[src/rtl/conv_row_scheduler_pkg.sv]
// rtl/conv_row_scheduler_pkg.sv - shared state type, field indices and ceil helper
package conv_row_scheduler_pkg;

   typedef enum logic [2:0] {
      IDLE,
      WAIT_BANK,
      ISSUE,
      SWITCH,
      FINISH
   } state_e;

   localparam int ROW_IDX = 2;
   localparam int COL_IDX = 1;
   localparam int CH_IDX  = 0;

   // Rounds a up to the next multiple of b.
   function automatic int ceil(input int a, input int b);
      return ((a + b - 1) / b) * b;
   endfunction

endpackage

[src/rtl/conv_row_scheduler_if.sv]
// rtl/conv_row_scheduler_if.sv - handshake bundle between row scheduler and its controller
interface conv_row_scheduler_if #(
   parameter int ROW_WIDTH = 10
) ();

   logic                      start;
   logic                      row_loaded;
   logic                      row_ready;
   logic [2:0][ROW_WIDTH-1:0] R_C_Channel;
   logic                      row_valid;
   logic                      row_RAM_switch;
   logic                      busy;
   logic                      done;

   modport master (
      output start, row_loaded, row_ready,
      input  R_C_Channel, row_valid, row_RAM_switch, busy, done
   );

   modport slave (
      input  start, row_loaded, row_ready,
      output R_C_Channel, row_valid, row_RAM_switch, busy, done
   );

endinterface

[src/rtl/conv_row_scheduler_rcc_counter.sv]
// rtl/conv_row_scheduler_rcc_counter.sv - nested row/tile/channel wrapping counter
module rcc_counter #(
   parameter int W      = 10,
   parameter int CH_N   = 64,
   parameter int TILE_N = 2,
   parameter int ROW_N  = 56
) (
   input  logic         clk,
   input  logic         rst,
   input  logic         clear,
   input  logic         adv_inner,
   input  logic         adv_row,
   output logic [W-1:0] row,
   output logic [W-1:0] tile,
   output logic [W-1:0] ch,
   output logic         inner_last,
   output logic         row_last
);

   localparam logic [W-1:0] CH_LAST   = W'(CH_N - 1);
   localparam logic [W-1:0] TILE_LAST = W'(TILE_N - 1);
   localparam logic [W-1:0] ROW_LAST  = W'(ROW_N - 1);

   logic [W-1:0] row_d, row_q;
   logic [W-1:0] tile_d, tile_q;
   logic [W-1:0] ch_d, ch_q;

   always_comb begin
      row_d  = row_q;
      tile_d = tile_q;
      ch_d   = ch_q;
      if (clear) begin
         row_d  = '0;
         tile_d = '0;
         ch_d   = '0;
      end else begin
         // Channel is the fastest digit; a channel wrap carries into the tile.
         if (adv_inner) begin
            if (ch_q == CH_LAST) begin
               ch_d   = '0;
               tile_d = (tile_q == TILE_LAST) ? '0 : tile_q + 1'b1;
            end else begin
               ch_d = ch_q + 1'b1;
            end
         end
         if (adv_row) begin
            row_d = (row_q == ROW_LAST) ? '0 : row_q + 1'b1;
         end
      end
   end

   always_ff @(posedge clk) begin
      if (rst) begin
         row_q  <= '0;
         tile_q <= '0;
         ch_q   <= '0;
      end else begin
         row_q  <= row_d;
         tile_q <= tile_d;
         ch_q   <= ch_d;
      end
   end

   assign row        = row_q;
   assign tile       = tile_q;
   assign ch         = ch_q;
   assign inner_last = (ch_q == CH_LAST) && (tile_q == TILE_LAST);
   assign row_last   = (row_q == ROW_LAST);

endmodule

[src/rtl/conv_row_scheduler.sv]
// rtl/conv_row_scheduler.sv - walks output rows, column tiles and channels for one conv layer
module conv_row_scheduler
   import conv_row_scheduler_pkg::*;
#(
   parameter int REAL_HOUT = 56,
   parameter int NEXT_Iw   = 45,
   parameter int NEXT_C    = 64,
   parameter int ROW_WIDTH = 10
) (
   input  logic                 clk,
   input  logic                 rstn,
   conv_row_scheduler_if.slave  bus
);

   localparam int COL_TILES = ceil(REAL_HOUT, NEXT_Iw) / NEXT_Iw;
   localparam logic [ROW_WIDTH-1:0] IW_W = ROW_WIDTH'(NEXT_Iw);

   state_e state_d, state_q;

   logic                 cnt_clear;
   logic                 adv_inner;
   logic                 adv_row;
   logic                 inner_last;
   logic                 row_last;
   logic [ROW_WIDTH-1:0] row_cnt;
   logic [ROW_WIDTH-1:0] tile_cnt;
   logic [ROW_WIDTH-1:0] ch_cnt;

   rcc_counter #(
      .W      (ROW_WIDTH),
      .CH_N   (NEXT_C),
      .TILE_N (COL_TILES),
      .ROW_N  (REAL_HOUT)
   ) u_rcc_counter (
      .clk        (clk),
      .rst        (rstn),
      .clear      (cnt_clear),
      .adv_inner  (adv_inner),
      .adv_row    (adv_row),
      .row        (row_cnt),
      .tile       (tile_cnt),
      .ch         (ch_cnt),
      .inner_last (inner_last),
      .row_last   (row_last)
   );

   always_ff @(posedge clk) begin
      if (rstn) begin
         state_q <= IDLE;
      end else begin
         state_q <= state_d;
      end
   end

   always_comb begin
      state_d            = state_q;
      cnt_clear          = 1'b0;
      adv_inner          = 1'b0;
      adv_row            = 1'b0;
      bus.row_valid      = 1'b0;
      bus.row_RAM_switch = 1'b0;
      bus.done           = 1'b0;
      unique case (state_q)
         IDLE: begin
            if (bus.start) begin
               cnt_clear = 1'b1;
               state_d   = WAIT_BANK;
            end
         end
         WAIT_BANK: begin
            if (bus.row_loaded) begin
               state_d = ISSUE;
            end
         end
         ISSUE: begin
            bus.row_valid = 1'b1;
            if (bus.row_ready) begin
               adv_inner = 1'b1;
               if (inner_last) begin
                  state_d = SWITCH;
               end
            end
         end
         SWITCH: begin
            bus.row_RAM_switch = 1'b1;
            if (row_last) begin
               state_d = FINISH;
            end else begin
               adv_row = 1'b1;
               state_d = WAIT_BANK;
            end
         end
         FINISH: begin
            bus.done = 1'b1;
            state_d  = IDLE;
         end
         default: begin
            state_d = IDLE;
         end
      endcase
   end

   assign bus.busy = (state_q != IDLE);

   always_comb begin
      bus.R_C_Channel          = '0;
      bus.R_C_Channel[ROW_IDX] = row_cnt;
      bus.R_C_Channel[COL_IDX] = tile_cnt * IW_W;
      bus.R_C_Channel[CH_IDX]  = ch_cnt;
   end

endmodule

[src/flat_wrapper.sv]
// flat-port wrapper written by rule: the top's interface ports become plain ports
module conv_row_scheduler_flat import conv_row_scheduler_pkg::*;
#(
   parameter int REAL_HOUT = 56,
   parameter int NEXT_Iw   = 45,
   parameter int NEXT_C    = 64,
   parameter int ROW_WIDTH = 10
)
  (clk, rstn, bus_start, bus_row_loaded, bus_row_ready, bus_R_C_Channel, bus_row_valid, bus_row_RAM_switch, bus_busy, bus_done);
  conv_row_scheduler_if #(.ROW_WIDTH(ROW_WIDTH)) bus_i ();
  input  logic clk;
  input  logic rstn;
  input wire logic [$bits(bus_i.start)-1:0] bus_start;
  input wire logic [$bits(bus_i.row_loaded)-1:0] bus_row_loaded;
  input wire logic [$bits(bus_i.row_ready)-1:0] bus_row_ready;
  output wire logic [$bits(bus_i.R_C_Channel)-1:0] bus_R_C_Channel;
  output wire logic [$bits(bus_i.row_valid)-1:0] bus_row_valid;
  output wire logic [$bits(bus_i.row_RAM_switch)-1:0] bus_row_RAM_switch;
  output wire logic [$bits(bus_i.busy)-1:0] bus_busy;
  output wire logic [$bits(bus_i.done)-1:0] bus_done;
  assign bus_i.start = bus_start;
  assign bus_i.row_loaded = bus_row_loaded;
  assign bus_i.row_ready = bus_row_ready;
  assign bus_R_C_Channel = bus_i.R_C_Channel;
  assign bus_row_valid = bus_i.row_valid;
  assign bus_row_RAM_switch = bus_i.row_RAM_switch;
  assign bus_busy = bus_i.busy;
  assign bus_done = bus_i.done;
  conv_row_scheduler #(.REAL_HOUT(REAL_HOUT), .NEXT_Iw(NEXT_Iw), .NEXT_C(NEXT_C), .ROW_WIDTH(ROW_WIDTH)) u_core (.clk(clk), .rstn(rstn), .bus(bus_i));
endmodule
[config.mk]
export PLATFORM = asap7
export DESIGN_NAME = conv_row_scheduler_flat
export DESIGN_NICKNAME = d
export VERILOG_FILES = /design/src/rtl/conv_row_scheduler_pkg.sv /design/src/rtl/conv_row_scheduler_if.sv /design/src/rtl/conv_row_scheduler_rcc_counter.sv /design/src/rtl/conv_row_scheduler.sv /design/src/flat_wrapper.sv
export SDC_FILE = /design/constraint.sdc
export NUM_CORES = 1
export LEC_CHECK = 0
export ABC_AREA = 1
export BUFFER_PORTS_ARGS = -buffer_cell BUFx2_ASAP7_75t_R
export CORE_ASPECT_RATIO = 0.9
export CORE_UTILIZATION = 58
export CORNER = TC
export CTS_CLUSTER_DIAMETER = 20
export DETAILED_ROUTE_END_ITERATION = 8
export PLACE_DENSITY = 0.83
export SYNTH_ARGS = -nofsm -noshare
export SYNTH_HDL_FRONTEND = slang
export SYNTH_SLANG_ARGS = --single-unit
[constraint.sdc]
# times in ps, capacitances in fF
create_clock -name clk -period 689 [get_ports clk]
set_input_delay 206.7 -clock clk [delete_from_list [all_inputs] [get_ports clk]]
set_output_delay 206.7 -clock clk [all_outputs]
set_load 2 [all_outputs]
==> results of run 1 <==
[worst paths after layout]
path | start | end | slack (ps) | cells after the start
setup reg to reg | u_core.state_q[2] | u_core.u_rcc_counter.tile[0] | 351 | 5
hold / removal | u_core.u_rcc_counter.ch[5] | u_core.u_rcc_counter.ch[5] | 53 | 1
hold reg to reg | u_core.u_rcc_counter.ch[5] | u_core.u_rcc_counter.ch[5] | 53 | 1
setup / recovery | u_core.u_rcc_counter.tile[3] | bus_R_C_Channel[18] | 22 | 10
[registers in the layout, summed over array words and instances (netlist names)]
signal                     cells
u_core.u_rcc_counter.ch       10
u_core.u_rcc_counter.row      10
u_core.state_q                 3
u_core.u_rcc_counter.tile     10
[critical path, cell delays in order, from the launching register on]
cell and delay [ps]:
DFFHQNx1 76, XOR2x2 54, FAx1 64, XOR2x2 42
XOR2x2 37, NAND3x1 12, NOR2x1 18, NOR2x1 16
FAx1 26, XNOR2x2 41, BUFx2 21
[power breakdown]
part | total, mW | switching [mW] | leakage (nW) | internal [mW]
combinational | 0.0115 | 0.00742 | 32.1 | 0.00408
clock | 0.0298 | 0.0184 | 0.546 | 0.0115
sequential | 0.0579 | 0.000729 | 7.33 | 0.0571
total | 0.0992 | 0.0265 | 39.9 | 0.0727
[cells in the mapped netlist (2+ instances only)]
| cell | instances |
|---|---|
| AOI21x1 | 14 |
| AND3x1 | 23 |
| BUFx6f | 4 |
| AND2x2 | 13 |
| XNOR2x2 | 5 |
| OAI21x1 | 11 |
| BUFx2 | 6 |
| OA21x2 | 5 |
| FAx1 | 9 |
| XOR2x2 | 20 |
| OR2x2 | 2 |
| OR4x1 | 2 |
| AND4x1 | 3 |
| OR3x1 | 2 |
| INVx1 | 53 |
| AND3x4 | 2 |
| INVx2 | 4 |
| AND3x2 | 2 |
| NAND2x1 | 33 |
| AO21x1 | 16 |
| NOR2x1 | 33 |
| DFFHQNx1 | 33 |
[area by class of cell]
cell class,count,area (µm²)
fillers,335,19.9
flip-flops and latches,33,9.65
multi-input cells,204,22.5
clock buffers,7,0.554
repair buffers,41,3.03
inverters,57,2.55
well taps,54,1.57
[layout by cell type, fill, tap and decap left out, types with 4 or more instances in the layout]
cell type | synthesis | layout
XOR2x2 | 20 | 20
INVx1 | 53 | 53
BUFx2 | 6 | 44
NOR2x1 | 33 | 33
OA21x2 | 5 | 5
DFFHQNx1 | 33 | 31
AND2x2 | 13 | 13
AOI21x1 | 14 | 14
XNOR2x2 | 5 | 5
AND3x1 | 23 | 23
NAND2x1 | 33 | 33
OAI21x1 | 11 | 11
INVx2 | 4 | 4
FAx1 | 9 | 9
AO21x1 | 16 | 16
[metrics by stage]
| stage | total power, mW | utilization (%) | std cells | area [µm²] |
|---|---|---|---|---|
| final | 0.0992 | 66.7 | 396 | 39.9 |
| after global routing | 0.102 | 66.7 | 396 | 39.9 |
| after CTS | 0.0998 | 66.3 | 394 | 39.7 |
| after detailed placement | 0.0719 | 65.4 | 387 | 39.1 |
| after global placement | 0.0717 | 65.4 | 387 | 39.1 |
| after floorplan | 0.0706 | - | 305 | 35.8 |
[kinds of logic after synthesis]
group / Yosys count / share of synthesized area (%)
compound gates: 48 / 14.2
xor+xnor: 26 / 11.7
fa+ha+maj: 9 / 5.13
buf+inv: 68 / 10.3
flops: 33 / 26.9
simple gates: 121 / 31.9
[routing by layer]
layer	share of wire, %	global-route usage (%)	vias to the layer above
M3	50	15.9	96
M2	40	15.7	1269
M7	0	0	-
M4	6.8	2.48	24
M1	-	-	995
M5	3.5	2.74	0
M6	0	0	0
[what timing repair did]
item                                    CTS  global route
pin swaps                                 1             3
endpoints found under the setup margin    1             2
resized for setup                         1             1
setup buffers                             0             2
==> results.md, run 1 <==
- PortBufs: 38
- First-pass GRT wire length: 974 µm
- # IOs: 39
- Final hold slack: 52.9 ps
- Final WL: 570 µm
- Number of global-route vias before repair: 2,326
- Yosys reg bits: 33
- Post-Synthesis Mean Instance Area: 0.118 µm²
- Largest net degree at the start of global routing: 21
- Gate Count Post-Synth: 305
- M2 wire length: 226 µm
- Overall Global Routing Usage: 7.60%
- Worst EP arrival: 460 ps
- CTS clk-pin slew, worst paths: 30 ps
- Crit path kind: reg2out
- Fin. max-slew vios: 0
- Setup-failing EPs final: 0
- M3 WL: 283 µm
- Final hold violation count: 0
- NumNets Final: 356
- Startpoint Class: flop
- Core area: 59.8 µm²
- Vias per cell: 6.02
- Peak VDD IR: 0.000897 V
- GPL Wtd Cong: 0.544
- Req. time, crit path: 482 ps
- CP max FO: 5
- M4 routed WL: 39 µm
- Period utilisation layout: 96.8%
- Cell Area, Synth: 35.8 µm²
- Iteration-0 DRC Markers: 47
- Post-synth cell types: 32
- Vias: 2,384
- Clk buf depth: 2
- Total CTS buffers: 5
- Antenna-violating nets left: 0
- Worst Max-Slew Pin Slew: 170 ps
- Status: complete, no violations
- Post-route setup TNS: 0 ps
- Die width: 10.3 µm
- Syn_nets: 319
- Total die area: 97.3 µm²
- P&R area growth vs syn: 11.3%
- Layout Skew: 4.07 ps
- CP endpoint kind: primary output
- Maxcap violations: 0
- RSZ-0062 raised after global routing: false
- Lkg Pwr: 39.9 nW
- Clock Latency Late Sink: 51 ps
- Wire length per cell: 1.44 µm
- Synth async-reset ratio: 0%
- Clock root buffer master: BUFx2
- CTS sink count: 33
- Setup WS pre-CTS: 57.0 ps
- H-tree Lvls: 2
- Share of cells above drive strength 1: 31.9%
- Starting Density: 59.9%
- Min Clock Period, post-route: 667 ps
- # rows: 27
- Fmax: 1500 MHz
- TritonCTS clock tree: done
- Ys flop type: DFFHQNx1
- Ys Warns: 1
- DIE HEIGHT: 9.46 µm
- Rel. slew slack: 47.0%
- Hold Buf Count CTS: 0
- Setup ws final: 21.9 ps
- DP Wirelength: 462 µm
- Biggest area consumer among synthesized cells: DFFHQNx1
- DRC: 0
- Yosys top cell area share: 26.9%
- Total gr overflow: 0
- Hold crit path type: reg2reg
- Area contributors post-synth: DFFHQNx1 27%, XOR2x2 9.0%, NAND2x1 8.1%
- Drt first pass iters: 4
- N_diodes: 0
- Sequential area share after synthesis: 26.9%
- P per Cell Area: 2490 nW/µm²
Note: power is estimated with default switching activity, not from simulation.
==> run 2, diff against run 1 <==
- BUFFER_PORTS_ARGS: -buffer_cell BUFx2_ASAP7_75t_R -> -buffer_cell BUFx3_ASAP7_75t_R
==> run 2 against run 1 <==
Register-to-register slack hardly changed. Worst hold slack about the same. Critical path depth is the same. Global-route usage rose by 0.21 points.
==> results.md, run 2 (same netlist as run 1, synthesis figures left out) <==
- Share of cells above drive strength 1: 31.5%
- DIE HEIGHT: 9.46 µm
- Total gr overflow: 0
- Flop-to-flop setup slack: 352 ps
- Startpoint Class: flop
- Setup ws final: 21.0 ps
- DRC: 0
- Hold crit path type: reg2reg
- Post-route setup TNS: 0 ps
- Clock root buffer master: BUFx2
- Worst Max-Slew Pin Slew: 171 ps
- Vias per cell: 6.06
- Setup WS pre-CTS: 64.5 ps
- RSZ-0062 raised after global routing: false
- Part of the power in registers: 56.9%
- Status: complete, no violations
- Clock Latency Late Sink: 51 ps
- Lkg Pwr: 42.2 nW
- Total die area: 97.3 µm²
- Cell internal pwr: 0.0751 mW
- Min Clock Period, post-route: 668 ps
- Peak VDD IR: 0.000781 V
- First-pass GRT wire length: 1000 µm
- Starting Density: 59.9%
- Commonest non-fill, non-tap cells in the layout: 53 x INVx1, 40 x BUFx3, 33 x NOR2x1, 33 x NAND2x1, 31 x DFFHQNx1
- Rel. slew slack: 46.5%
- Vias: 2,389
- # fillers: 333
- Clk buf depth: 2
- Largest net degree at the start of global routing: 21
- Die width: 10.3 µm
- Maxcap violations: 0
- Iteration-0 DRC Markers: 40
- Fin. max-slew vios: 0
- Commonest non-fill, non-tap cell in the layout: INVx1
- Total power: 0.102 mW
- Layout Skew: 5.04 ps
- Period utilisation layout: 97.0%
- NumNets Final: 355
- PortBufs: 38
- Final hold violation count: 0
- Core area: 59.8 µm²
- Crit path kind: reg2out
- H-tree Lvls: 2
- P&R area growth vs syn: 12.7%
- Total CTS buffers: 5
- Net Sw Power: 0.0264 mW
- CTS sink count: 33
- Switching Share: 26.0%
- Antenna-violating nets left: 0
- Number of global-route vias before repair: 2,336
- Crit. Startpoint: u_core.u_rcc_counter.tile[3]
- RR Endpoint: u_core.u_rcc_counter.tile[0]
- Clock power frac: 31.3%
- Fin util: 67.5%
- DP Wirelength: 460 µm
- Worst EP arrival: 461 ps
- Share of total power in combinational logic: 11.8%
- FF-to-FF Start: u_core.state_q[2]
- TritonCTS clock tree: done
- CP endpoint kind: primary output
- GPL Wtd Cong: 0.531
- Overall Global Routing Usage: 7.81%
- M2 wire length: 222 µm
- M3 WL: 289 µm
- Area post-placement: 39.7 µm²
- Final WL: 571 µm
- N_diodes: 0
- Drt first pass iters: 2
- Final Cell Area: 40.4 µm²
- Setup-failing EPs final: 0
- Req. time, crit path: 482 ps
- Worst R2R Path Depth: 5
- CTS clk-pin slew, worst paths: 30 ps
- P per Cell Area: 2520 nW/µm²
- CP Capture Point: bus_R_C_Channel[18]
- CP max FO: 5
- # rows: 27
- Wire length per cell: 1.45 µm
- # IOs: 39
- Fmax: 1500 MHz
- M4 routed WL: 39 µm
==> run 2: area by class of cell <==
| cell class | count | area, µm² | area share [%] |
|---|---|---|---|
| multi-input combinational | 204 | 22.5 | 55.8 |
| sequential | 33 | 9.65 | 23.9 |
| timing repair buffer | 40 | 3.50 | 8.67 |
| inverter | 57 | 2.55 | 6.32 |
| tap | 54 | 1.57 | 3.90 |
| clock buffer | 6 | 0.569 | 1.41 |
==> run 2: worst min-delay path by stage <==
stage	startpoint	to	slack, ps	cells past startpoint
after floorplan	u_core.u_rcc_counter.ch[5]	u_core.u_rcc_counter.ch[5]	52	1
after global placement	u_core.u_rcc_counter.ch[5]	u_core.u_rcc_counter.ch[5]	53	1
after detailed placement	u_core.u_rcc_counter.ch[5]	u_core.u_rcc_counter.ch[5]	54	1
after CTS	u_core.u_rcc_counter.ch[5]	u_core.u_rcc_counter.ch[5]	54	1
after global routing	u_core.u_rcc_counter.ch[5]	u_core.u_rcc_counter.ch[5]	56	1
final	u_core.u_rcc_counter.ch[5]	u_core.u_rcc_counter.ch[5]	53	1
==> run 2: power groups by stage <==
stage	logic (mW)	registers (mW)	clock network (mW)
after floorplan	0.0104	0.0602	0
after global placement	0.0119	0.0603	0
after detailed placement	0.0119	0.0603	0
after CTS	0.0120	0.0578	0.0319
after global routing	0.0125	0.0578	0.0336
final	0.0119	0.0578	0.0318
==> run 2: timing repair <==
item                       CTS  global route
setup endpoints to repair    0             2
gates resized for setup      0             2
hold buffers                 0             0
setup buffers                0             1
==> run 2: routing by layer <==
layer	vias to the layer above	GRT usage [%]	share of wire (%)
M4	21	2.97	6.8
M5	0	2.52	3.5
M7	-	0	0
M6	0	0	0
M3	101	16.0	51
M2	1278	16.4	39
M1	989	-	-
==> run 2: through the flow <==
| stage | hold WS (ps) | cells |
|---|---|---|
| after floorplan | 51.7 | 305 |
| after CTS | 53.5 | 393 |
| after global routing | 55.5 | 394 |
| after global placement | 53.4 | 387 |
| after detailed placement | 53.9 | 387 |
| final | 52.9 | 394 |
==> run 2: critical path, cell delays in order (launching register included) <==
cell and delay, ps:
DFFHQNx1 76, XOR2x2 54, FAx1 66, XOR2x2 43, XOR2x2 37, NAND3x1 12
NOR2x1 18, NOR2x1 16, FAx1 26, XNOR2x2 42, BUFx3 19
==> run 3, diff against run 2 <==
- CORE_ASPECT_RATIO: 0.9 -> 0.75
- CORE_UTILIZATION: 58 -> 45
- PLACE_DENSITY: 0.83 -> 0.68
==> run 3 against run 2 <==
Wire length increased by 1.8%. Combinational power barely moved. Fmax shrank 0.61%. Utilization decreased by 14 points. Via count decreased by 0.75%. Sequential power about the same. First-iteration DRC count grew 53%. Die area up 23%. Cell count is 1.5% higher.
==> results.md, run 3 (same netlist as run 1, synthesis figures left out) <==
- Status: complete, no violations
- TritonCTS clock tree: done
- Hold Crit Start: u_core.u_rcc_counter.ch[5]
- Commonest non-fill, non-tap cell in the layout: INVx1
- Startpoint Class: flop
- Wire length per cell: 1.45 µm
- Maxcap violations: 0
- Clock root buffer master: BUFx2
- Fin. max-slew vios: 0
- Worst Max-Slew Pin Slew: 173 ps
- Drt first pass iters: 2
- Switching Share: 23.2%
- Total gr overflow: 0
- Core area: 77.6 µm²
- N_diodes: 0
- CP max FO: 6
- FF-to-FF Start: u_core.state_q[2]
- Vias: 2,371
- CTS clk-pin slew, worst paths: 35 ps
- First-pass GRT wire length: 986 µm
- Final hold violation count: 0
- Lkg Pwr: 43.6 nW
- Crit path kind: reg2out
- Commonest non-fill, non-tap cells in the layout: 53 x INVx1, 42 x BUFx3, 33 x NOR2x1, 33 x NAND2x1, 31 x DFFHQNx1
- # fillers: 443
- Final WL: 581 µm
- CP endpoint kind: primary output
- # IOs: 39
- P&R area growth vs syn: 15.1%
- DP Wirelength: 478 µm
- Share of total power in combinational logic: 9.6%
- Worst R2R Path Depth: 5
- M4 routed WL: 39 µm
- Non-filler cells, final: 400
- Iteration-0 DRC Markers: 61
- Min Clock Period, post-route: 672 ps
- Slowest cell on crit path: DFFHQNx2
- Area occupied by multi-input gates: 22.5 µm²
- Setup-failing EPs final: 0
- Setup WS pre-CTS: 58.7 ps
- Period utilisation layout: 97.5%
- DIE HEIGHT: 9.73 µm
- Hold Crit Depth: 1
- Cell internal pwr: 0.0954 mW
- Area post-placement: 39.7 µm²
- Fmax: 1490 MHz
- Req. time, crit path: 482 ps
- Post-Place Cells: 389
- Number of global-route vias before repair: 2,259
- CP Cell Sequence: NOR2x1 -> INVx1 -> FAx1 -> FAx1 -> XOR2x2 -> XOR2x2 -> XOR2x2 -> XOR2x2 -> XOR2x2 -> BUFx3
- Overall Global Routing Usage: 6.27%
- Net Sw Power: 0.0289 mW
- Clock power frac: 43.9%
- Gr busiest metal: M2
- PortBufs: 38
- Hold Buf Count CTS: 0
- Total power: 0.124 mW
- Fin util: 53.2%
- GR M4 Demand/Resource: 1.98%
- M3 WL: 246 µm
- Clk buf depth: 2
- RR Endpoint: u_core.u_rcc_counter.tile[0]
- CTS sink count: 33
- Part of the power in registers: 46.5%
- GPL Wtd Cong: 0.564
- DRC: 0
- Setup ws final: 16.9 ps
- Starting Density: 46.2%
- Worst EP arrival: 465 ps
- RSZ-0062 raised after global routing: false
- Total die area: 120 µm²
- M3 Usage GRT: 10.3%
- Total CTS buffers: 5
- M2 wire length: 272 µm
- Flop-to-flop setup slack: 354 ps
- Final Cell Area: 41.2 µm²
- P per Cell Area: 3010 nW/µm²
- NumNets Final: 357
- Share of cells above drive strength 1: 32.3%
- Post-route setup TNS: 0 ps
- Hold crit path type: reg2reg
- Die width: 12.3 µm
- Clock Latency Late Sink: 53 ps
- WHS Endpoint: u_core.u_rcc_counter.ch[5]
- Max incr delay on CP: 82 ps
- Layout Skew: 4.86 ps
- # rows: 28
- Antenna-violating nets left: 0
- Register area: 9.65 µm²
- Crit-path most repeated cell: XOR2x2
- Peak VDD IR: 0.00143 V
- H-tree Lvls: 2
- Final hold slack: 52.0 ps
- Largest net degree at the start of global routing: 21
- Rel. slew slack: 45.8%
- M2 Usage GRT: 16.2%
- Vias per cell: 5.93
[run 3: cell count changes in the layout (fill, tap and decap cells not counted)]
cell    change
BUFx10      +1
BUFx3       +2
BUFx24      +1
[run 3: worst max-delay path: cells and delay by family (launching register included)]
kind	cells	cell delay (ps)
fa+ha+maj	2	112
buf+inv	2	41
simple gates	1	23
flops	1	82
xor+xnor	5	153
[run 3: area by class of cell]
type	instances	area share [%]
Inverter	57	6.19
Multi-Input combinational cell	204	54.6
Timing Repair Buffer	42	8.91
Clock buffer	8	2.93
Tap cell	56	3.96
Sequential cell	33	23.4
[run 3: worst max-delay path by stage]
stage | from | end | slack [ps] | cells after the start
final | u_core.u_rcc_counter.tile[4] | bus_R_C_Channel[19] | 17 | 10
after CTS | u_core.u_rcc_counter.tile[4] | bus_R_C_Channel[19] | 7 | 10
after floorplan | u_core.u_rcc_counter.tile[2] | bus_R_C_Channel[19] | 94 | 9
after global placement | u_core.u_rcc_counter.tile[2] | bus_R_C_Channel[19] | 65 | 10
after detailed placement | u_core.u_rcc_counter.tile[2] | bus_R_C_Channel[19] | 59 | 10
after global routing | u_core.u_rcc_counter.tile[4] | bus_R_C_Channel[19] | 1 | 11
[run 3: timing repair]
item / CTS / global route
gates resized for setup: 1 / 1
gates cloned: 0 / 0
setup endpoints to repair: 1 / 2
endpoints found under the hold margin: 0 / 0
pin swaps: 1 / 2
setup buffers: 0 / 3
[run 3: power groups by stage]
stage | Sequential [mW] | Combinational, mW | Clock, mW
2_1_floorplan | 0.0602 | 0.0104 | 0
3_3_place_gp | 0.0603 | 0.0120 | 0
3_5_place_dp | 0.0603 | 0.0120 | 0
4_1_cts | 0.0577 | 0.0121 | 0.0554
5_1_grt | 0.0578 | 0.0126 | 0.0572
6_report | 0.0577 | 0.0120 | 0.0546
[run 3: metal layers]
layer,vias to the layer above,share of wire [%]
M1,996,-
M3,87,42
M2,1259,47
M7,-,0
M6,0,0
M4,29,6.7
M5,0,3.8
